This run uses the IHP SG13G2 PDK with a modified .lib file. The gates' delay, capacitance and power values were changed, so the results differ from those of the original IHP SG13G2. The other PDK files (.lef, .gds, wire RC) are unchanged.

**src/rtl/rle_pkg.sv**
```systemverilog
// Shared types and default parameters for the run-length encoder slice.
package rle_pkg;

    localparam int DATA_W_DEF = 3;
    localparam int CNT_W_DEF  = 8;
    localparam int DEPTH_DEF  = 4;

    // Run tracker: IDLE has no open run; RUN holds cur_sym/cur_len.
    typedef enum logic {
        IDLE = 1'b0,
        RUN  = 1'b1
    } state_t;

    // One encoded record at the default widths: symbol plus run length.
    typedef struct packed {
        logic [DATA_W_DEF-1:0] sym;
        logic [CNT_W_DEF-1:0]  len;
    } rec_t;

endpackage

```
**src/rtl/rle_fifo.sv**
```systemverilog
// First-word fall-through record FIFO. The head entry is presented straight
// from the storage array, so rdata never depends combinationally on wdata.
// A push while full is accepted only when a pop frees a slot in the same
// cycle; otherwise the caller sees full and decides what to do.
module rle_fifo #(
    parameter int W     = 11,
    parameter int DEPTH = 4
) (
    input  logic         clk,
    input  logic         reset,
    input  logic         push,
    input  logic [W-1:0] wdata,
    input  logic         pop,
    output logic [W-1:0] rdata,
    output logic         full,
    output logic         empty
);

    localparam int AW = $clog2(DEPTH);

    logic [W-1:0]  mem [DEPTH];
    logic [AW-1:0] wr_ptr;
    logic [AW-1:0] rd_ptr;
    logic [AW:0]   count;
    logic          do_push;
    logic          do_pop;

    assign empty   = (count == '0);
    assign full    = (count == (AW+1)'(DEPTH));
    assign do_pop  = pop & ~empty;
    assign do_push = push & (~full | do_pop);
    assign rdata   = mem[rd_ptr];

    // Storage array; cleared on reset so the head reads zero when empty.
    always_ff @(posedge clk or negedge reset) begin
        if (!reset) begin
            for (int i = 0; i < DEPTH; i++) begin
                mem[i] <= '0;
            end
        end else if (do_push) begin
            mem[wr_ptr] <= wdata;
        end
    end

    // Pointers wrap naturally; the extra count bit tells full from empty.
    always_ff @(posedge clk or negedge reset) begin
        if (!reset) begin
            wr_ptr <= '0;
            rd_ptr <= '0;
            count  <= '0;
        end else begin
            if (do_push) wr_ptr <= wr_ptr + 1'b1;
            if (do_pop)  rd_ptr <= rd_ptr + 1'b1;
            case ({do_push, do_pop})
                2'b10:   count <= count + 1'b1;
                2'b01:   count <= count - 1'b1;
                default: count <= count;
            endcase
        end
    end

endmodule

```
**src/rtl/moore_rle.sv**
```systemverilog
// Run-length encoder for the Moore FSM symbol stream. Consecutive identical
// symbols collapse into (symbol, length) records; a closed run is staged in
// one register and written into the record FIFO on the following edge, so
// nothing on out_* depends combinationally on in_*.
//
// Output handshake: out_valid means the FIFO head (out_sym, out_len) is a
// real record; the record is consumed on a rising edge where out_valid and
// out_ready are both high. out_valid never waits on out_ready, and the head
// stays stable until it is consumed. out_ready while out_valid is low is
// ignored.
module moore_rle
    import rle_pkg::*;
#(
    parameter int DATA_W = DATA_W_DEF,
    parameter int CNT_W  = CNT_W_DEF,
    parameter int DEPTH  = DEPTH_DEF
) (
    input  logic              clk,
    input  logic              reset,
    input  logic              in_valid,
    input  logic [DATA_W-1:0] in_data,
    input  logic              flush,
    output logic              out_valid,
    output logic [DATA_W-1:0] out_sym,
    output logic [CNT_W-1:0]  out_len,
    input  logic              out_ready,
    output logic              overflow,
    output logic              state_dbg
);

    localparam logic [CNT_W-1:0] MAX_LEN = '1;
    localparam logic [CNT_W-1:0] ONE     = CNT_W'(1);

    state_t            state, state_nx;
    logic [DATA_W-1:0] cur_sym, cur_sym_nx;
    logic [CNT_W-1:0]  cur_len, cur_len_nx;
    logic              emit_nx;
    logic [DATA_W-1:0] emit_sym_nx;
    logic [CNT_W-1:0]  emit_len_nx;

    logic              emit_v;
    logic [DATA_W-1:0] emit_sym;
    logic [CNT_W-1:0]  emit_len;

    logic              fifo_full;
    logic              fifo_empty;
    logic              fifo_pop;
    logic [DATA_W+CNT_W-1:0] fifo_rdata;

    assign state_dbg = state;

    // Tracker state and the staged record register.
    always_ff @(posedge clk or negedge reset) begin
        if (!reset) begin
            state    <= IDLE;
            cur_sym  <= '0;
            cur_len  <= '0;
            emit_v   <= 1'b0;
            emit_sym <= '0;
            emit_len <= '0;
        end else begin
            state    <= state_nx;
            cur_sym  <= cur_sym_nx;
            cur_len  <= cur_len_nx;
            emit_v   <= emit_nx;
            emit_sym <= emit_sym_nx;
            emit_len <= emit_len_nx;
        end
    end

    // Next run state and the record (if any) closed on this edge.
    always_comb begin
        state_nx    = state;
        cur_sym_nx  = cur_sym;
        cur_len_nx  = cur_len;
        emit_nx     = 1'b0;
        emit_sym_nx = cur_sym;
        emit_len_nx = cur_len;
        case (state)
            IDLE: begin
                // A flush with no open run has nothing to close.
                if (in_valid) begin
                    state_nx   = RUN;
                    cur_sym_nx = in_data;
                    cur_len_nx = ONE;
                end
            end
            RUN: begin
                if (flush) begin
                    // Flush closes the run even if in_data matches it.
                    emit_nx = 1'b1;
                    if (in_valid) begin
                        cur_sym_nx = in_data;
                        cur_len_nx = ONE;
                    end else begin
                        state_nx   = IDLE;
                        cur_len_nx = '0;
                    end
                end else if (in_valid) begin
                    if (in_data == cur_sym) begin
                        // Saturation is checked before increment: no wrap.
                        if (cur_len == MAX_LEN) begin
                            emit_nx    = 1'b1;
                            cur_len_nx = ONE;
                        end else begin
                            cur_len_nx = cur_len + ONE;
                        end
                    end else begin
                        emit_nx    = 1'b1;
                        cur_sym_nx = in_data;
                        cur_len_nx = ONE;
                    end
                end
            end
            default: begin
                state_nx = IDLE;
            end
        endcase
    end

    assign fifo_pop  = out_ready & ~fifo_empty;
    assign out_valid = ~fifo_empty;
    assign {out_sym, out_len} = fifo_rdata;

    rle_fifo #(
        .W     (DATA_W + CNT_W),
        .DEPTH (DEPTH)
    ) u_fifo (
        .clk   (clk),
        .reset (reset),
        .push  (emit_v),
        .wdata ({emit_sym, emit_len}),
        .pop   (out_ready),
        .rdata (fifo_rdata),
        .full  (fifo_full),
        .empty (fifo_empty)
    );

    // Sticky drop flag: a staged record met a full FIFO with no pop.
    always_ff @(posedge clk or negedge reset) begin
        if (!reset) begin
            overflow <= 1'b0;
        end else if (emit_v & fifo_full & ~fifo_pop) begin
            overflow <= 1'b1;
        end
    end

endmodule

```
**config.mk**
```make
export PLATFORM = ihp-sg13g2
export DESIGN_NAME = moore_rle
export DESIGN_NICKNAME = d
export VERILOG_FILES = /design/src/rtl/rle_pkg.sv /design/src/rtl/rle_fifo.sv /design/src/rtl/moore_rle.sv
export SDC_FILE = /design/constraint.sdc
export NUM_CORES = 1
export LEC_CHECK = 0
export BUFFER_PORTS_ARGS = -buffer_cell sg13g2_buf_4
export CAP_MARGIN = 40
export CORE_MARGIN = 22
export CORE_UTILIZATION = 31
export CTS_CLUSTER_DIAMETER = 100
export DETAILED_ROUTE_END_ITERATION = 16
export LIB_FILES = /design/modified/sg13g2_stdcell_typ_1p20V_25C.lib
export PLACE_DENSITY = 0.57
export SLEW_MARGIN = 15
export SYNTH_ARGS = -nofsm -noshare
export SYNTH_HDL_FRONTEND = slang
export SYNTH_SLANG_ARGS = --single-unit
```
**constraint.sdc**
```tcl
create_clock -name clk -period 2.65 [get_ports clk]
set_clock_uncertainty 0.1 [all_clocks]
set_input_delay 0.53 -clock clk [delete_from_list [all_inputs] [get_ports clk]]
set_output_delay 0.53 -clock clk [all_outputs]
set_load 0.02 [all_outputs]
```
**ihp-sg13g2_excerpts/config.mk**
```make
# Some lines of ihp-sg13g2/config.mk
# A value set with ?= is a default, which the design's own settings replace.
export DONT_USE_CELLS += \
sg13g2_lgcp_1 \
sg13g2_sighold \
sg13g2_slgcp_1 \
sg13g2_dfrbp_2
export IO_PLACER_V ?= Metal2
export IO_PLACER_H ?= Metal3
export CORE_MARGIN ?= 17.5
export PLACE_DENSITY ?= 0.65
export MIN_ROUTING_LAYER    ?= Metal2
export MAX_ROUTING_LAYER    ?= Metal5
```
**ihp-sg13g2_excerpts/tech.lef**
```lef
# Some lines of ihp-sg13g2/lef/sg13g2_tech.lef
LAYER Metal1
  TYPE ROUTING ;
  DIRECTION HORIZONTAL ;
  PITCH 0.42 ;
  WIDTH 0.16 ;
END Metal1
LAYER Metal2
  TYPE ROUTING ;
  DIRECTION VERTICAL ;
  PITCH 0.48 ;
  WIDTH 0.20 ;
END Metal2
LAYER Metal3
  TYPE ROUTING ;
  DIRECTION HORIZONTAL ;
  PITCH 0.42 ;
  WIDTH 0.20 ;
END Metal3
LAYER Metal4
  TYPE ROUTING ;
  DIRECTION VERTICAL ;
  PITCH 0.48 ;
  WIDTH 0.20 ;
END Metal4
LAYER Metal5
  TYPE ROUTING ;
  DIRECTION HORIZONTAL ;
  PITCH 0.42 ;
  WIDTH 0.20 ;
END Metal5
# Some lines of ihp-sg13g2/lef/sg13g2_stdcell.lef
SITE CoreSite
  CLASS CORE ;
  SIZE 0.48 BY 3.78 ;
END CoreSite
```
**ihp-sg13g2_excerpts/setRC.tcl**
```tcl
# Some lines of ihp-sg13g2/setRC.tcl
# Resistance in kohm and capacitance in pF, per um of wire. Final timing uses extracted values instead.
set_layer_rc -layer Metal2 -resistance 2.53519E-03 -capacitance 1.69121E-04
set_layer_rc -layer Metal3 -resistance 1.54329E-03 -capacitance 1.82832E-04
set_layer_rc -layer Metal4 -resistance 6.31424E-04 -capacitance 1.66454E-04
set_layer_rc -layer Metal5 -resistance 6.84051E-04 -capacitance 8.57431E-05
set_wire_rc -signal -resistance 2.07259E-03 -capacitance 1.73072E-04
set_wire_rc -clock -resistance 2.48603E-03 -capacitance 1.44812E-04
```
**ihp-sg13g2_excerpts/modified/cells.lib**
```liberty
/* Modified .lib (not the original IHP SG13G2 values) */
/* An excerpt, not the whole library; the values are the modified ones that the flow read. It holds,
   for a selection of cell families, the type with the most total area after synthesis (run 1). It
   also covers part of the worst setup path after layout (run 1). Delay tables are given for some
   arcs of that path, cut to the rows and columns near its slews and loads. Of an arc's conditions,
   only those that set its delay on the path are kept. The other tables are samples, cut to their
   first index points. Other cells, attributes and tables are omitted. */
/* /design/modified/sg13g2_stdcell_typ_1p20V_25C.lib (modified) */
library (sg13g2_stdcell_typ_1p20V_25C) {
  delay_model : table_lookup;
  capacitive_load_unit (1,pf);
  leakage_power_unit : "1pW";
  time_unit : "1ns";
  voltage_unit : "1V";
  input_threshold_pct_fall : 50;
  input_threshold_pct_rise : 50;
  nom_voltage : 1.2;
  output_threshold_pct_fall : 50;
  output_threshold_pct_rise : 50;
  slew_lower_threshold_pct_fall : 20;
  slew_lower_threshold_pct_rise : 20;
  slew_upper_threshold_pct_fall : 80;
  slew_upper_threshold_pct_rise : 80;
  power_lut_template (POWER_7x7ds1) {
    variable_1 : input_transition_time;
    variable_2 : total_output_net_capacitance;
  }
  lu_table_template (TIMING_DELAY_7x7ds1) {
    variable_1 : input_net_transition;
    variable_2 : total_output_net_capacitance;
  }
  power_lut_template (passive_POWER_7x1ds1) {
    variable_1 : input_transition_time;
  }
  cell (sg13g2_a21o_1) {
    area : 12.7008;
    cell_leakage_power : 87.0628;
    pin (X) {
      direction : "output";
      function : "((A1*A2)+B1)";
      timing () {
        related_pin : "A1";
        timing_sense : positive_unate;
        timing_type : combinational;
        cell_rise (TIMING_DELAY_7x7ds1) {
          index_1 ("0.0186, 0.0966");
          index_2 ("0.001, 0.0234, 0.039");
          values ( \
            "0.0718841, 0.134799, 0.173971", \
            "0.103812, 0.166839, 0.205991" \
          );
        }
      }
    }
    pin (A1) {
      direction : "input";
      capacitance : 0.00290781;
      rise_capacitance : 0.00289968;
      fall_capacitance : 0.00291595;
    }
    pin (A2) {
      direction : "input";
      capacitance : 0.00300385;
      rise_capacitance : 0.00305099;
      fall_capacitance : 0.00295671;
    }
    pin (B1) {
      direction : "input";
      capacitance : 0.00281584;
      rise_capacitance : 0.00288468;
      fall_capacitance : 0.00274702;
    }
  }
  cell (sg13g2_and4_1) {
    area : 14.5152;
    cell_leakage_power : 148.871;
    pin (X) {
      direction : "output";
      function : "(A*B*C*D)";
      timing () {
        related_pin : "A";
        timing_sense : positive_unate;
        timing_type : combinational;
        cell_rise (TIMING_DELAY_7x7ds1) {
          index_1 ("0.0186, 0.0966");
          index_2 ("0.001, 0.0234");
          values ( \
            "0.105818, 0.182885", \
            "0.13379, 0.211494" \
          );
        }
      }
    }
    pin (A) {
      direction : "input";
      capacitance : 0.00255935;
      rise_capacitance : 0.00254491;
      fall_capacitance : 0.00257379;
    }
    pin (B) {
      direction : "input";
      capacitance : 0.00269545;
      rise_capacitance : 0.00273268;
      fall_capacitance : 0.00265821;
    }
    pin (C) {
      direction : "input";
      capacitance : 0.00269049;
      rise_capacitance : 0.00273777;
      fall_capacitance : 0.0026432;
    }
    pin (D) {
      direction : "input";
      capacitance : 0.00269908;
      rise_capacitance : 0.00275656;
      fall_capacitance : 0.00264159;
    }
  }
  cell (sg13g2_buf_1) {
    area : 7.2576;
    pin (X) {
      direction : "output";
      function : "A";
      timing () {
        related_pin : "A";
        timing_sense : positive_unate;
        timing_type : combinational;
        cell_rise (TIMING_DELAY_7x7ds1) {
          index_1 ("0.0966, 0.174");
          index_2 ("0.0648, 0.108");
          values ( \
            "0.26469, 0.385024", \
            "0.286279, 0.406452" \
          );
        }
      }
    }
    pin (A) {
      direction : "input";
      capacitance : 0.00185598;
      rise_capacitance : 0.00188004;
      fall_capacitance : 0.00183192;
    }
  }
  cell (sg13g2_buf_4) {
    area : 14.5152;
    pin (X) {
      direction : "output";
      function : "A";
      timing () {
        related_pin : "A";
        timing_sense : positive_unate;
        timing_type : combinational;
        cell_fall (TIMING_DELAY_7x7ds1) {
          index_1 ("0.0186, 0.0966, 0.174");
          index_2 ("0.001, 0.0936");
          values ( \
            "0.0624446, 0.126646", \
            "0.0998451, 0.165055", \
            "0.124525, 0.191821" \
          );
        }
      }
    }
    pin (A) {
      direction : "input";
      capacitance : 0.00303576;
      rise_capacitance : 0.00316454;
      fall_capacitance : 0.00290699;
    }
  }
  cell (sg13g2_buf_8) {
    area : 23.5872;
    cell_leakage_power : 574.933;
    pin (X) {
      direction : "output";
      function : "A";
    }
    pin (A) {
      direction : "input";
      capacitance : 0.00702394;
      rise_capacitance : 0.00714126;
      fall_capacitance : 0.00690663;
    }
  }
  cell (sg13g2_dfrbpq_1) {
    area : 48.9888;
    cell_leakage_power : 515.621;
    pin (Q) {
      direction : "output";
      function : "IQ";
      timing () {
        related_pin : "CLK";
        timing_sense : non_unate;
        timing_type : rising_edge;
        cell_rise (TIMING_DELAY_7x7ds1) {
          index_1 ("0.0186, 0.0966");
          index_2 ("0.039, 0.0648");
          values ( \
            "0.193357, 0.245822", \
            "0.221288, 0.273492" \
          );
        }
      }
    }
    pin (CLK) {
      direction : "input";
      capacitance : 0.00301895;
      rise_capacitance : 0.00323659;
      fall_capacitance : 0.00276504;
      internal_power () {
        rise_power (passive_POWER_7x1ds1) {
          index_1 ("0.0186, 0.0966");
          values ( \
            "0.0113782, 0.0109803" \
          );
        }
      }
    }
    pin (D) {
      direction : "input";
      capacitance : 0.00154739;
      rise_capacitance : 0.00153639;
      fall_capacitance : 0.00155839;
    }
    pin (RESET_B) {
      direction : "input";
      capacitance : 0.00554446;
      rise_capacitance : 0.00555528;
      fall_capacitance : 0.00553543;
    }
    ff (IQ,IQN) {
      clear : "RESET_B'";
      clocked_on : "CLK";
      next_state : "D";
    }
  }
  cell (sg13g2_inv_1) {
    area : 5.4432;
    cell_leakage_power : 49.1425;
    pin (Y) {
      direction : "output";
      function : "!(A)";
      timing () {
        related_pin : "A";
        timing_sense : negative_unate;
        timing_type : combinational;
        cell_rise (TIMING_DELAY_7x7ds1) {
          index_1 ("0.0186, 0.0966, 0.174");
          index_2 ("0.001, 0.0234");
          values ( \
            "0.0150122, 0.0619747", \
            "0.0290784, 0.0929867", \
            "0.0361053, 0.117552" \
          );
        }
      }
    }
    pin (A) {
      direction : "input";
      capacitance : 0.00240866;
      rise_capacitance : 0.00245213;
      fall_capacitance : 0.0023652;
    }
  }
  cell (sg13g2_mux2_1) {
    area : 18.144;
    cell_leakage_power : 251.266;
    pin (X) {
      direction : "output";
      function : "(!S*A0)+(S*A1)";
      internal_power () {
        related_pin : "S";
        rise_power (POWER_7x7ds1) {
          index_1 ("0.0186, 0.0966");
          index_2 ("0.001, 0.0234");
          values ( \
            "0.00825986, 0.00860621", \
            "0.00817674, 0.00850552" \
          );
        }
      }
    }
    pin (A0) {
      direction : "input";
      capacitance : 0.00266933;
      rise_capacitance : 0.00271009;
      fall_capacitance : 0.00262856;
    }
    pin (A1) {
      direction : "input";
      capacitance : 0.00276923;
      rise_capacitance : 0.00280982;
      fall_capacitance : 0.00272863;
    }
    pin (S) {
      direction : "input";
      capacitance : 0.0048483;
      rise_capacitance : 0.00489273;
      fall_capacitance : 0.00480387;
    }
  }
  cell (sg13g2_mux4_1) {
    area : 38.1024;
    pin (X) {
      direction : "output";
      function : "(A0*(!S0*!S1))+(A1*(S0*!S1))+(A2*(!S0*S1))+(A3*(S0*S1))";
      timing () {
        related_pin : "S0";
        timing_sense : negative_unate;
        timing_type : combinational;
        when : "(A2 * !A3 * S1)";
        cell_fall (TIMING_DELAY_7x7ds1) {
          index_1 ("0.3294, 0.6408, 1.263");
          index_2 ("0.001, 0.0234");
          values ( \
            "0.207794, 0.26416", \
            "0.246658, 0.303213", \
            "0.303092, 0.360022" \
          );
        }
      }
    }
    pin (A0) {
      direction : "input";
      capacitance : 0.0026711;
      rise_capacitance : 0.00271284;
      fall_capacitance : 0.00262936;
    }
    pin (A1) {
      direction : "input";
      capacitance : 0.00264935;
      rise_capacitance : 0.00268853;
      fall_capacitance : 0.00261018;
    }
    pin (A2) {
      direction : "input";
      capacitance : 0.00266981;
      rise_capacitance : 0.00270989;
      fall_capacitance : 0.00262973;
    }
    pin (A3) {
      direction : "input";
      capacitance : 0.0027291;
      rise_capacitance : 0.00276805;
      fall_capacitance : 0.00269013;
    }
    pin (S0) {
      direction : "input";
      capacitance : 0.00791883;
      rise_capacitance : 0.00943743;
      fall_capacitance : 0.00640022;
    }
    pin (S1) {
      direction : "input";
      capacitance : 0.00481733;
      rise_capacitance : 0.00487037;
      fall_capacitance : 0.00476429;
    }
  }
  cell (sg13g2_nand3_1) {
    area : 9.072;
    cell_leakage_power : 53.1827;
    pin (Y) {
      direction : "output";
      function : "!(A*B*C)";
      timing () {
        related_pin : "A";
        timing_sense : negative_unate;
        timing_type : combinational;
        cell_rise (TIMING_DELAY_7x7ds1) {
          index_1 ("0.0186, 0.0966, 0.174");
          index_2 ("0.001, 0.0234, 0.039");
          values ( \
            "0.0297176, 0.103689, 0.153846", \
            "0.0571813, 0.153547, 0.205317", \
            "0.0708093, 0.193167, 0.250902" \
          );
        }
      }
    }
    pin (A) {
      direction : "input";
      capacitance : 0.00339813;
      rise_capacitance : 0.00344057;
      fall_capacitance : 0.00335568;
    }
    pin (B) {
      direction : "input";
      capacitance : 0.0035512;
      rise_capacitance : 0.00367559;
      fall_capacitance : 0.0034268;
    }
    pin (C) {
      direction : "input";
      capacitance : 0.00351542;
      rise_capacitance : 0.00365829;
      fall_capacitance : 0.00337255;
    }
  }
  cell (sg13g2_nor4_2) {
    area : 21.7728;
    cell_leakage_power : 119.721;
    pin (Y) {
      direction : "output";
      function : "!(A+B+C+D)";
      timing () {
        related_pin : "A";
        timing_sense : negative_unate;
        timing_type : combinational;
        cell_rise (TIMING_DELAY_7x7ds1) {
          index_1 ("0.0186, 0.0966");
          index_2 ("0.001, 0.0468, 0.078");
          values ( \
            "0.1201, 0.417003, 0.616134", \
            "0.147593, 0.44509, 0.644935" \
          );
        }
      }
    }
    pin (A) {
      direction : "input";
      capacitance : 0.00477987;
      rise_capacitance : 0.00472465;
      fall_capacitance : 0.00483508;
    }
    pin (B) {
      direction : "input";
      capacitance : 0.00474524;
      rise_capacitance : 0.00473084;
      fall_capacitance : 0.00475963;
    }
    pin (C) {
      direction : "input";
      capacitance : 0.00470781;
      rise_capacitance : 0.00473112;
      fall_capacitance : 0.0046845;
    }
    pin (D) {
      direction : "input";
      capacitance : 0.0045932;
      rise_capacitance : 0.0047465;
      fall_capacitance : 0.00443989;
    }
  }
  cell (sg13g2_o21ai_1) {
    area : 9.072;
    cell_leakage_power : 111.443;
    pin (Y) {
      direction : "output";
      function : "!((A1+A2)*B1)";
      timing () {
        related_pin : "A1";
        timing_sense : negative_unate;
        timing_type : combinational;
        cell_rise (TIMING_DELAY_7x7ds1) {
          index_1 ("0.0186, 0.0966");
          index_2 ("0.001, 0.0234");
          values ( \
            "0.0608258, 0.203501", \
            "0.086767, 0.232989" \
          );
        }
      }
      internal_power () {
        related_pin : "B1";
        rise_power (POWER_7x7ds1) {
          index_1 ("0.0186, 0.0966, 0.174");
          index_2 ("0.001, 0.0234");
          values ( \
            "0.00158805, 0.00206962", \
            "0.00144423, 0.0018483", \
            "0.00158327, 0.00171265" \
          );
        }
      }
    }
    pin (A1) {
      direction : "input";
      capacitance : 0.00310183;
      rise_capacitance : 0.00318705;
      fall_capacitance : 0.00301661;
    }
    pin (A2) {
      direction : "input";
      capacitance : 0.00307335;
      rise_capacitance : 0.00324534;
      fall_capacitance : 0.00290137;
    }
    pin (B1) {
      direction : "input";
      capacitance : 0.00295286;
      rise_capacitance : 0.00303565;
      fall_capacitance : 0.00287007;
    }
  }
  cell (sg13g2_or2_1) {
    area : 9.072;
    cell_leakage_power : 68.937;
    pin (X) {
      direction : "output";
      function : "(A+B)";
      timing () {
        related_pin : "A";
        timing_sense : positive_unate;
        timing_type : combinational;
        cell_rise (TIMING_DELAY_7x7ds1) {
          index_1 ("0.0186, 0.0966");
          index_2 ("0.001, 0.0234, 0.039");
          values ( \
            "0.06764, 0.146809, 0.198929", \
            "0.112236, 0.192034, 0.244217" \
          );
        }
      }
    }
    pin (A) {
      direction : "input";
      capacitance : 0.00274031;
      rise_capacitance : 0.00272982;
      fall_capacitance : 0.00275079;
    }
    pin (B) {
      direction : "input";
      capacitance : 0.0025498;
      rise_capacitance : 0.00260735;
      fall_capacitance : 0.00249225;
    }
  }
  cell (sg13g2_xnor2_1) {
    area : 14.5152;
    cell_leakage_power : 112.965;
    pin (Y) {
      direction : "output";
      function : "!(A^B)";
      timing () {
        related_pin : "A";
        timing_sense : non_unate;
        timing_type : combinational;
        cell_rise (TIMING_DELAY_7x7ds1) {
          index_1 ("0.0186, 0.0966, 0.174");
          index_2 ("0.001, 0.0234, 0.039");
          values ( \
            "0.0402531, 0.137947, 0.204497", \
            "0.060634, 0.161751, 0.22857", \
            "0.0732949, 0.182312, 0.249708" \
          );
        }
      }
    }
    pin (A) {
      direction : "input";
      capacitance : 0.00505961;
      rise_capacitance : 0.00508948;
      fall_capacitance : 0.00502974;
    }
    pin (B) {
      direction : "input";
      capacitance : 0.00457948;
      rise_capacitance : 0.00459865;
      fall_capacitance : 0.00456031;
    }
  }
}
```
(results with the modified .lib)
# Yosys cells after proc, flatten, opt, wreduce, memory -nomap -nowiden
# Index checks and enable logic that the tools add are counted.
# word_totals
regBits,76
input_bits,8
output_inout_bits,14
word_cells,73
# classes
addsub,5
n_lt_le_gt_ge,3
eq_ne,8
n_mux,27
bitwise_logic,11
reduce_logical,5
# op_table
operator,count
$bwmux W44,1
$mux W8,5
$mux W11,3
$bmux W11 S2,1
$demux W11 S2,1
$pmux W8 S2,1
$mux W3,4
$pmux W3 S2,2
$add A8 B1 Y8 const B,1
$eq A8 B8 Y1 const B,1
$mux W1,8
$ge A3 B3 Y1 const B,2
$ne A3 B3 Y1 const B,2
$not A2 Y3,2
$add A2 B1 Y2 const B,2
$and A1 B1 Y1,4
$not A1 Y1,4
$reduce_and A2 Y1,2
$add A3 B1 Y3 const B,1
$eq A3 B3 Y1,1
$eq A3 B3 Y1 const B,1
$logic_not A3 Y1,1
$lt A3 B1 Y1 const B,1
$sub A3 B1 Y3 const B,1
7 further kinds,7

# Depth between registers and ports, before layout
# Gate-level depths: netlist (run 1).
# logic_depth
word_depth,7
mapped_depth,6
mapped_depth_nobuf,4

# By module
# From an unflattened synthesis (run 1), not the netlist that was laid out.
# hier_totals
hier_cells,244
area_unflattened_um2,6167.1
# by_module_without_submodules
mod,n_inst,cells_each,area_per_inst_um2
rle_fifo,1,155,4287.4
moore_rle,1,89,1879.7

# Worst setup path after synthesis (run 1)
# Ideal clock, no wire load.
# synth_path
kind,input to register
startpoint,in out_ready
endpoint,reg u_fifo.mem[23] (netlist bit)
arrival_ps,1141
t_required_ps,2464
slack_ps,1323
cell_stages,6
path_cell_list,buf_8 nand2b_2 o21ai_1 nor3_2 buf_8 mux2_1
# synth_via
elab_chain_len,3
# synth_lines
item,line,source
"start, declared",moore_rle.sv:26,"input logic out_ready,"
$and A1 B1 Y1,rle_fifo.sv:30,assign do_pop = pop & ~empty;
$or A1 B1 Y1,rle_fifo.sv:31,assign do_push = push & (~full | do_pop);
$and A1 B1 Y1,rle_fifo.sv:31,
"end signal, assigned by index",rle_fifo.sv:41,mem[wr_ptr] <= wdata;
"end, declared",rle_fifo.sv:21,logic [W-1:0] mem [DEPTH];
# Every way passes these cells.
# A chain may end at the register's enable or synchronous reset.

# Worst setup path in the final report (run 1)
# layout_path
startpoint,reg u_fifo.rd_ptr[0]
endpoint,out out_len[6]
# layout_via
elab_chain_len,4
# layout_lines
item,line,source
"start, declared",rle_fifo.sv:23,logic [AW-1:0] rd_ptr;
"start signal, assigned",rle_fifo.sv:53,if (do_pop) rd_ptr <= rd_ptr + 1'b1;
$not A2 Y3 (implied by the code),rle_fifo.sv:32,assign rdata = mem[rd_ptr];
$bmux W11 S2,rle_fifo.sv:32,
$mux W11 (implied by the code) (2 in a row),rle_fifo.sv:32,
"end, declared",moore_rle.sv:25,"output logic [CNT_W-1:0] out_len,"
# Every way passes these cells. The select of a mux whose other input is x is not followed.

# The excerpt's cells in the synthesized netlist (run 1)
# synth_cells_by_type
lib_cell,count,area_um2
dfrbpq_1,76,3723.1
mux2_1,48,870.9
mux4_1,11,419.1
o21ai_1,18,163.3
buf_8,4,94.3
xnor2_1,6,87.1
a21o_1,6,76.2
nand3_1,6,54.4
inv_1,8,43.5
nor4_2,2,43.5
and4_1,2,29.0
buf_1,4,29.0
buf_4,2,29.0
or2_1,2,18.1
other types (19),49,564.2
all cells,244,6245.1

# Worst setup path after layout (run 1), arc by arc
# With extracted wires. A load is pins plus wire; the timer also models wire resistance, so a delay can differ from the table's value at that load.
# layout_launch
kind,register to output
launch_clk_at_ns,0.2655
# layout_arcs
lib_cell,pins,edge_in_out,wire_delay_in_ns,in_slew_ns,output_load_pF,arc_delay_ns
dfrbpq_1,CLK to Q,rise to rise,0.0000,0.0264,0.0556,0.2287
buf_1,A to X,rise to rise,0.0019,0.1677,0.1011,0.3843
mux4_1,S0 to X,rise to fall,0.0009,0.4135,0.0132,0.2488
buf_4,A to X,fall to fall,0.0003,0.0533,0.0227,0.0941
# layout_capture
arrival_ns,1.2246
t_required_ns,2.0200
slack_ns,0.7954

(results with the modified .lib)
==> metrics.txt, run 1 <==
outcome complete, but fails checks; failing checks max-fanout violations; Inserted Diodes 0; synth unique cells 33; worst vdd ir 5242 µV; transition time at the pin with the least slew margin 0.4136 ns; Worst Hold Class reg -> reg; clock edge transition at the registers on the reported setup and hold paths 0.03 ns; sequential group share of total power 49.8%; die area 34570 µm²; placed instance area 6439 µm²; clock root cell sg13g2_buf_8; RSZ-0062 raised after global routing false; Worst EP arrival 1.22 ns; tap cell count 0; max-fanout violation count 1; sum of overflow across all layers after global routing 0; count of maximum capacitance violations 0; total setup buffers inserted after CTS 0; final non-filler cell area 7247 µm²; # port buffers 21; Endpoint, Worst Hold emit_sym[2]$_DFF_PN0_; total clock sinks 76; post-synthesis to final-layout area growth 16.04%; number of vias in the routed layout 1934; max incr delay on CP 0.38 ns; type of the setup path with the least slack reg -> out; xor and xnor fraction of the mapped netlist area 1.395%; register bit count reported by yosys 76; multiplexer area fraction after synthesis 20.98%; minimum clock period after layout 1.855 ns; post-cts resize count 0; startpoint type of the worst setup path register; fraction of power consumed by the clock network 32.7%; post-synth net total 252; combinational power share 17.5%; Primary FF master, synth sg13g2_dfrbpq_1; core footprint 19800 µm²; die outline height 185.9 µm; post-DR wirelength/cell 30.38 µm; cts bufs inserted 17; Cell Int Power 0.003272 W; average via count per standard cell 6.601; proportion of synthesized chip area in sequential cells 59.62%; combined global-route utilization of all metal layers 3.827%; number of core rows 37; instance count along the most critical hold path 0; aggregate negative setup slack 0 ns; wire length of the first global-routing pass 14280 µm; main combinational cell family by area after synthesis multiplexers; list of most frequent post-synthesis cells 76 x sg13g2_dfrbpq_1, 48 x sg13g2_mux2_1, 18 x sg13g2_o21ai_1; area share of the largest cell type after synthesis 59.62%; H-tree lvl count 4; gpl congestion 0.4751; maximum clock rate 539.2 MHz; Longest Clk Path Bufs 2; largest area contributor in the synthesized netlist sg13g2_dfrbpq_1; switching power of the nets 0.0007290 W; CTS Hold Bufs 0; CTS tree built; Post-DRT Antenna Nets 0; number of antenna violations at the first check in global routing 0; clock latency on the worst-skew pair 0.27 ns; largest net degree at the start of global routing 17; share of synthesized cell area in and, or, nand and nor gates 7.525%; hold wc startpoint cur_sym[2]$_DFFE_PN0P_; register area 3723 µm²; kind of end point of the critical path output pin; worst reg2reg path startpoint u_fifo.count[1]$_DFFE_PN0P_; setup violators final 0; leakage component of the power 818.4 nW; routed length on Metal2 4747 µm; Slew HR 83.51%; Post-Route WL 8900 µm; worst reg-to-reg setup slack 1.35 ns; initial core utilization 31.53%; initial DRC count 58; main area contributors after synthesis sg13g2_dfrbpq_1 60%, sg13g2_mux2_1 14%, sg13g2_mux4_1 6.7%, sg13g2_o21ai_1 2.6%, sg13g2_buf_8 1.5%; area of the multi-input gates 2208 µm²; DRC violations left 0; Worst EP required 2.02 ns; share of the clock period used by the worst path after layout 69.99%; width of the die 185.9 µm; length in cells of the worst reg-to-reg path 5; via count of the first global-routing pass 2160; total half-perimeter wirelength after legalization and detailed placement 6640 µm; summed instance area of the synthesized netlist 6245 µm²; total of warnings raised by yosys 1; number of primary I/O pins 22; endpoint of the lowest-slack register-to-register path u_fifo.mem[30]$_DFFE_PN0P_; Switching Fraction 18.22%; pins over their slew limit 0; total Metal4 wirelength after detailed routing 1 µm; fraction of layout cells with a size suffix above 1 17.41%; count leader, synth sg13g2_dfrbpq_1; Fill cells 1188; average footprint of a synthesized cell 25.59 µm²; iteration count of the initial detailed-routing pass 3; Metal3 Wirelength 4151 µm; Cells after Synth 244; power density relative to cell area 552.3 nW/µm²; count of endpoints failing hold in the final timing report 0; Max Fanout on Critical Path 8; cell with the largest stage delay on the worst path sg13g2_buf_1; post-layout utilization of the core 36.59%; fin nets 299; ordered list of cells on the worst path buf_1 -> mux4_1 -> buf_4; compound-cell area share of the yosys netlist 5.460%
==> how the worst max path moves through the flow <==
| stage | startpoint | to | slack (ns) | depth (start not counted) |
|---|---|---|---|---|
| after floorplan | out_ready | u_fifo.mem[23]$_DFFE_PN0P_ | 1.32 | 6 |
| after global placement | out_ready | u_fifo.mem[29]$_DFFE_PN0P_ | 0.97 | 6 |
| after detailed placement | out_ready | u_fifo.mem[27]$_DFFE_PN0P_ | 0.95 | 6 |
| after CTS | u_fifo.rd_ptr[0]$_DFFE_PN0P_ | out_len[6] | 0.74 | 3 |
| after global routing | u_fifo.rd_ptr[0]$_DFFE_PN0P_ | out_len[7] | 0.72 | 3 |
| final | u_fifo.rd_ptr[0]$_DFFE_PN0P_ | out_len[6] | 0.80 | 3 |
==> state kept, by name, indices dropped and copies added, names as in the netlist <==
register,cells
emit_len,8
state_dbg,1
cur_len,8
u_fifo.count,3
u_fifo.mem,44
overflow,1
u_fifo.wr_ptr,2
emit_sym,3
u_fifo.rd_ptr,2
cur_sym,3
emit_v,1
==> worst max-delay path, delay by kind of cell (launching register included) <==
| kind | cells | cell delay [ns] |
|---|---|---|
| buffers and inverters | 2 | 0.47 |
| DFF | 1 | 0.23 |
| muxes | 1 | 0.25 |
==> cells in the final DEF (no fill, tap or decap) <==
cell | synthesis | routed
sg13g2_and2_1 | 1 | 1
sg13g2_buf_4 | 2 | 25
sg13g2_mux4_1 | 11 | 11
sg13g2_nor4_1 | 3 | 3
sg13g2_xnor2_1 | 6 | 6
sg13g2_mux2_2 | 1 | 1
sg13g2_inv_1 | 8 | 8
sg13g2_a21oi_2 | 1 | 1
sg13g2_nand2_1 | 7 | 7
sg13g2_and4_1 | 2 | 2
sg13g2_nand2b_1 | 5 | 5
sg13g2_nor4_2 | 2 | 2
sg13g2_buf_1 | 4 | 22
sg13g2_nand2b_2 | 1 | 1
sg13g2_a21oi_1 | 6 | 6
sg13g2_buf_16 | 2 | 16
sg13g2_a22oi_1 | 3 | 3
sg13g2_nand4_1 | 3 | 3
sg13g2_o21ai_1 | 18 | 18
sg13g2_buf_8 | 4 | 1
sg13g2_a21o_1 | 6 | 6
sg13g2_nor3_1 | 3 | 3
sg13g2_mux2_1 | 48 | 48
sg13g2_nor3_2 | 2 | 2
sg13g2_and3_1 | 2 | 2
sg13g2_dfrbpq_1 | 76 | 76
sg13g2_nor2b_1 | 1 | 1
sg13g2_or2_2 | 1 | 1
sg13g2_nor2b_2 | 1 | 1
sg13g2_nor2_1 | 3 | 3
sg13g2_or2_1 | 2 | 2
sg13g2_nand3_1 | 6 | 6
==> power groups by stage <==
stage | Combinational (W) | Clock [W] | Sequential, W
finish | 0.000700 | 0.00131 | 0.00199
global route | 0.000756 | 0.00137 | 0.00202
CTS | 0.000715 | 0.00133 | 0.00200
detailed placement | 0.000715 | 0 | 0.00201
global placement | 0.000709 | 0 | 0.00201
floorplan | 0.000631 | 0 | 0.00195
==> area by class of cell <==
class	count	share of cell area (%)
flip-flops and latches	76	51.38
repair buffers	43	6.410
inverters	8	0.6009
multi-input cells	145	30.47
clock buffers	21	11.14
==> logic make-up (layout without fill, tap and decap cells) <==
kind of cell	count (synthesis)	after routing
AOI/OAI and AO/OA	34	34
xor gates and xnor gates	6	6
buffers and inverters	23	72
DFF	76	76
muxes	60	60
and+or+nand+nor	45	45
==> per-stage QoR <==
| step | hold WS (ns) | setup slack, ns | instances | total power (W) |
|---|---|---|---|---|
| after floorplan | 0.03748 | 1.323 | 244 | 0.002580 |
| after global placement | 0.05968 | 0.9667 | 272 | 0.002715 |
| after detailed placement | 0.05972 | 0.9468 | 272 | 0.002724 |
| after CTS | 0.06418 | 0.7445 | 293 | 0.004044 |
| after global routing | 0.06775 | 0.7159 | 293 | 0.004145 |
| final | 0.06331 | 0.7954 | 293 | 0.004002 |
==> layer usage <==
layer / part of all wire [%] / GRT usage (%) / vias to the layer above
Metal1: - / - / 1054
Metal2: 53 / 9.121 / 878
Metal3: 47 / 6.479 / 2
Metal4: 0.011 / 0 / 0
Metal5: 0 / 0 / -
Note: power is estimated with default switching activity, not from simulation.
==> run 2: changes to the inputs <==
--- a/config.mk
+++ b/config.mk
@@ -12,7 +12,7 @@
 export CTS_CLUSTER_DIAMETER = 100
 export DETAILED_ROUTE_END_ITERATION = 16
 export LIB_FILES = /design/modified/sg13g2_stdcell_typ_1p20V_25C.lib
-export PLACE_DENSITY = 0.57
+export PLACE_DENSITY = 0.59
 export SLEW_MARGIN = 15
 export SYNTH_ARGS = -nofsm -noshare
 export SYNTH_HDL_FRONTEND = slang
==> constraint.sdc (replaced) <==
create_clock -name clk -period 1.54 [get_ports clk]
set_clock_uncertainty 0.1 [all_clocks]
set_input_delay 0.308 -clock clk [delete_from_list [all_inputs] [get_ports clk]]
set_output_delay 0.308 -clock clk [all_outputs]
set_load 0.02 [all_outputs]
(results with the modified .lib)
==> metrics.txt, run 2 (synthesis gave the netlist of run 1 again) <==
iteration count of the initial detailed-routing pass 4; Worst EP arrival 0.99 ns; transition time at the pin with the least slew margin 0.2428 ns; post-DR wirelength/cell 29.63 µm; Worst EP required 1.13 ns; Max Fanout on Critical Path 7; Fill cells 1189; share of the clock period used by the worst path after layout 90.87%; sum of overflow across all layers after global routing 0; CTS tree built; count of maximum capacitance violations 0; clock edge transition at the registers on the reported setup and hold paths 0.03 ns; worst reg2reg path startpoint u_fifo.count[0]$_DFFE_PN0P_; flip-flop count of the largest register after layout 44; initial core utilization 31.53%; startpoint type of the worst setup path register; fin nets 307; Post-DRT Antenna Nets 0; count of endpoints failing hold in the final timing report 0; register ranked first by flip-flop count u_fifo.mem; outcome complete, but fails checks; # port buffers 21; aggregate negative setup slack 0 ns; hold wc startpoint cur_sym[1]$_DFFE_PN0P_; minimum clock period after layout 1.399 ns; post-synthesis to final-layout area growth 17.08%; pins over their slew limit 0; number of buffer and inverter stages on the critical path 2; power density relative to cell area 944.7 nW/µm²; H-tree lvl count 4; placement-stage worst setup slack 0.2048 ns; die area 34570 µm²; total half-perimeter wirelength after legalization and detailed placement 6560 µm; number of antenna violations at the first check in global routing 0; clock latency on the worst-skew pair 0.27 ns; kind of end point of the critical path output pin; CTS Hold Bufs 0; DRC violations left 0; instance count along the most critical hold path 0; total clock sinks 76; width of the die 185.9 µm; Worst Hold Class reg -> reg; worst reg-to-reg setup slack 0.37 ns; Inserted Diodes 0; initial DRC count 66; max-fanout violation count 1; largest registers u_fifo.mem (44), cur_len (8), emit_len (8); Slew HR 90.32%; fraction of layout cells with a size suffix above 1 18.27%; most common library cell in the layout ignoring fill and taps sg13g2_dfrbpq_1; setup violators final 0; final worst hold slack 0.06476 ns; Post-Route WL 8918 µm; ordered list of cells on the worst path buf_2 -> mux4_1 -> buf_4; cts bufs inserted 17; wire length of the first global-routing pass 14710 µm; worst vdd ir 9909 µV; length in cells of the worst reg-to-reg path 5; via count of the first global-routing pass 2295; die outline height 185.9 µm; failing checks max-fanout violations; total power after layout 0.006908 W; number of vias in the routed layout 2041; number of primary I/O pins 22; clock root cell sg13g2_buf_8; largest net degree at the start of global routing 17; leakage component of the power 814.4 nW; core footprint 19800 µm²; number of core rows 37; Endpoint, Worst Hold emit_sym[1]$_DFF_PN0_; family of cells with the greatest summed delay on the critical path buffers and inverters; RSZ-0062 raised after global routing false; post-cts resize count 0; tap cell count 0; slack of the critical path 0.1407 ns; combined global-route utilization of all metal layers 3.896%; endpoint of the lowest-slack register-to-register path u_fifo.mem[40]$_DFFE_PN0P_; Longest Clk Path Bufs 2; maximum clock rate 714.6 MHz; cell with the largest stage delay on the worst path sg13g2_dfrbpq_1; average via count per standard cell 6.781; type of the setup path with the least slack reg -> out; most frequent cells in the layout 76 x sg13g2_dfrbpq_1, 48 x sg13g2_mux2_1, 26 x sg13g2_buf_1; total setup buffers inserted after CTS 0; gpl congestion 0.4686; max incr delay on CP 0.23 ns
[run 2: changes by cell type in the layout (fill, tap and decap cells not counted), sizes merged]
cell  before  now
buf       64   72
[run 2: area by class of cell]
type / instances / area, µm² / area share [%]
inverter: 8 / 43.55 / 0.5955
sequential: 76 / 3723 / 50.92
timing repair buffer: 51 / 529.8 / 7.246
multi-input combinational: 145 / 2208 / 30.20
clock buffer: 21 / 807.4 / 11.04
[run 2: through the flow]
| step | area, µm² | utilization, % | instances |
|---|---|---|---|
| 5_1_grt | 7312 | 36.92 | 301 |
| 6_report | 7312 | 36.92 | 301 |
| 2_1_floorplan | 6245 | - | 244 |
| 4_1_cts | 7312 | 36.92 | 301 |
| 3_5_place_dp | 6505 | 32.84 | 280 |
| 3_3_place_gp | 6505 | 32.84 | 280 |
[run 2: how the worst max path moves through the flow]
stage                     slack (ns)                         end                          from  cells past startpoint
final                           0.14                  out_len[7]  u_fifo.rd_ptr[0]$_DFFE_PN0P_                      3
after global routing            0.05                  out_len[4]  u_fifo.rd_ptr[0]$_DFFE_PN0P_                      3
after CTS                        0.1                  out_len[4]  u_fifo.rd_ptr[0]$_DFFE_PN0P_                      3
after detailed placement        0.20  u_fifo.mem[40]$_DFFE_PN0P_                     out_ready                      6
after global placement          0.20  u_fifo.mem[36]$_DFFE_PN0P_                     out_ready                      6
after floorplan                 0.43  u_fifo.mem[23]$_DFFE_PN0P_                     out_ready                      6
[run 2: worst register-to-register path, stage delays in order (launching register included)]
cell and delay (ns):
sg13g2_dfrbpq_1 0.19, sg13g2_or2_2 0.16, sg13g2_o21ai_1 0.11, sg13g2_nor3_2 0.19
sg13g2_buf_2 0.20, sg13g2_mux2_1 0.13
[run 2: metal layers]
metal	global-route usage (%)	vias to the layer above	wire length, µm
Metal5	0	-	0
Metal4	0	0	30
Metal3	6.489	10	4195
Metal2	9.426	959	4692
Metal1	-	1072	-
[run 2: power breakdown]
part | internal, W | switching (W)
Clock | 0.00165 | 0.000605
Sequential | 0.00323 | 0.000197
Combinational | 0.000758 | 0.000461
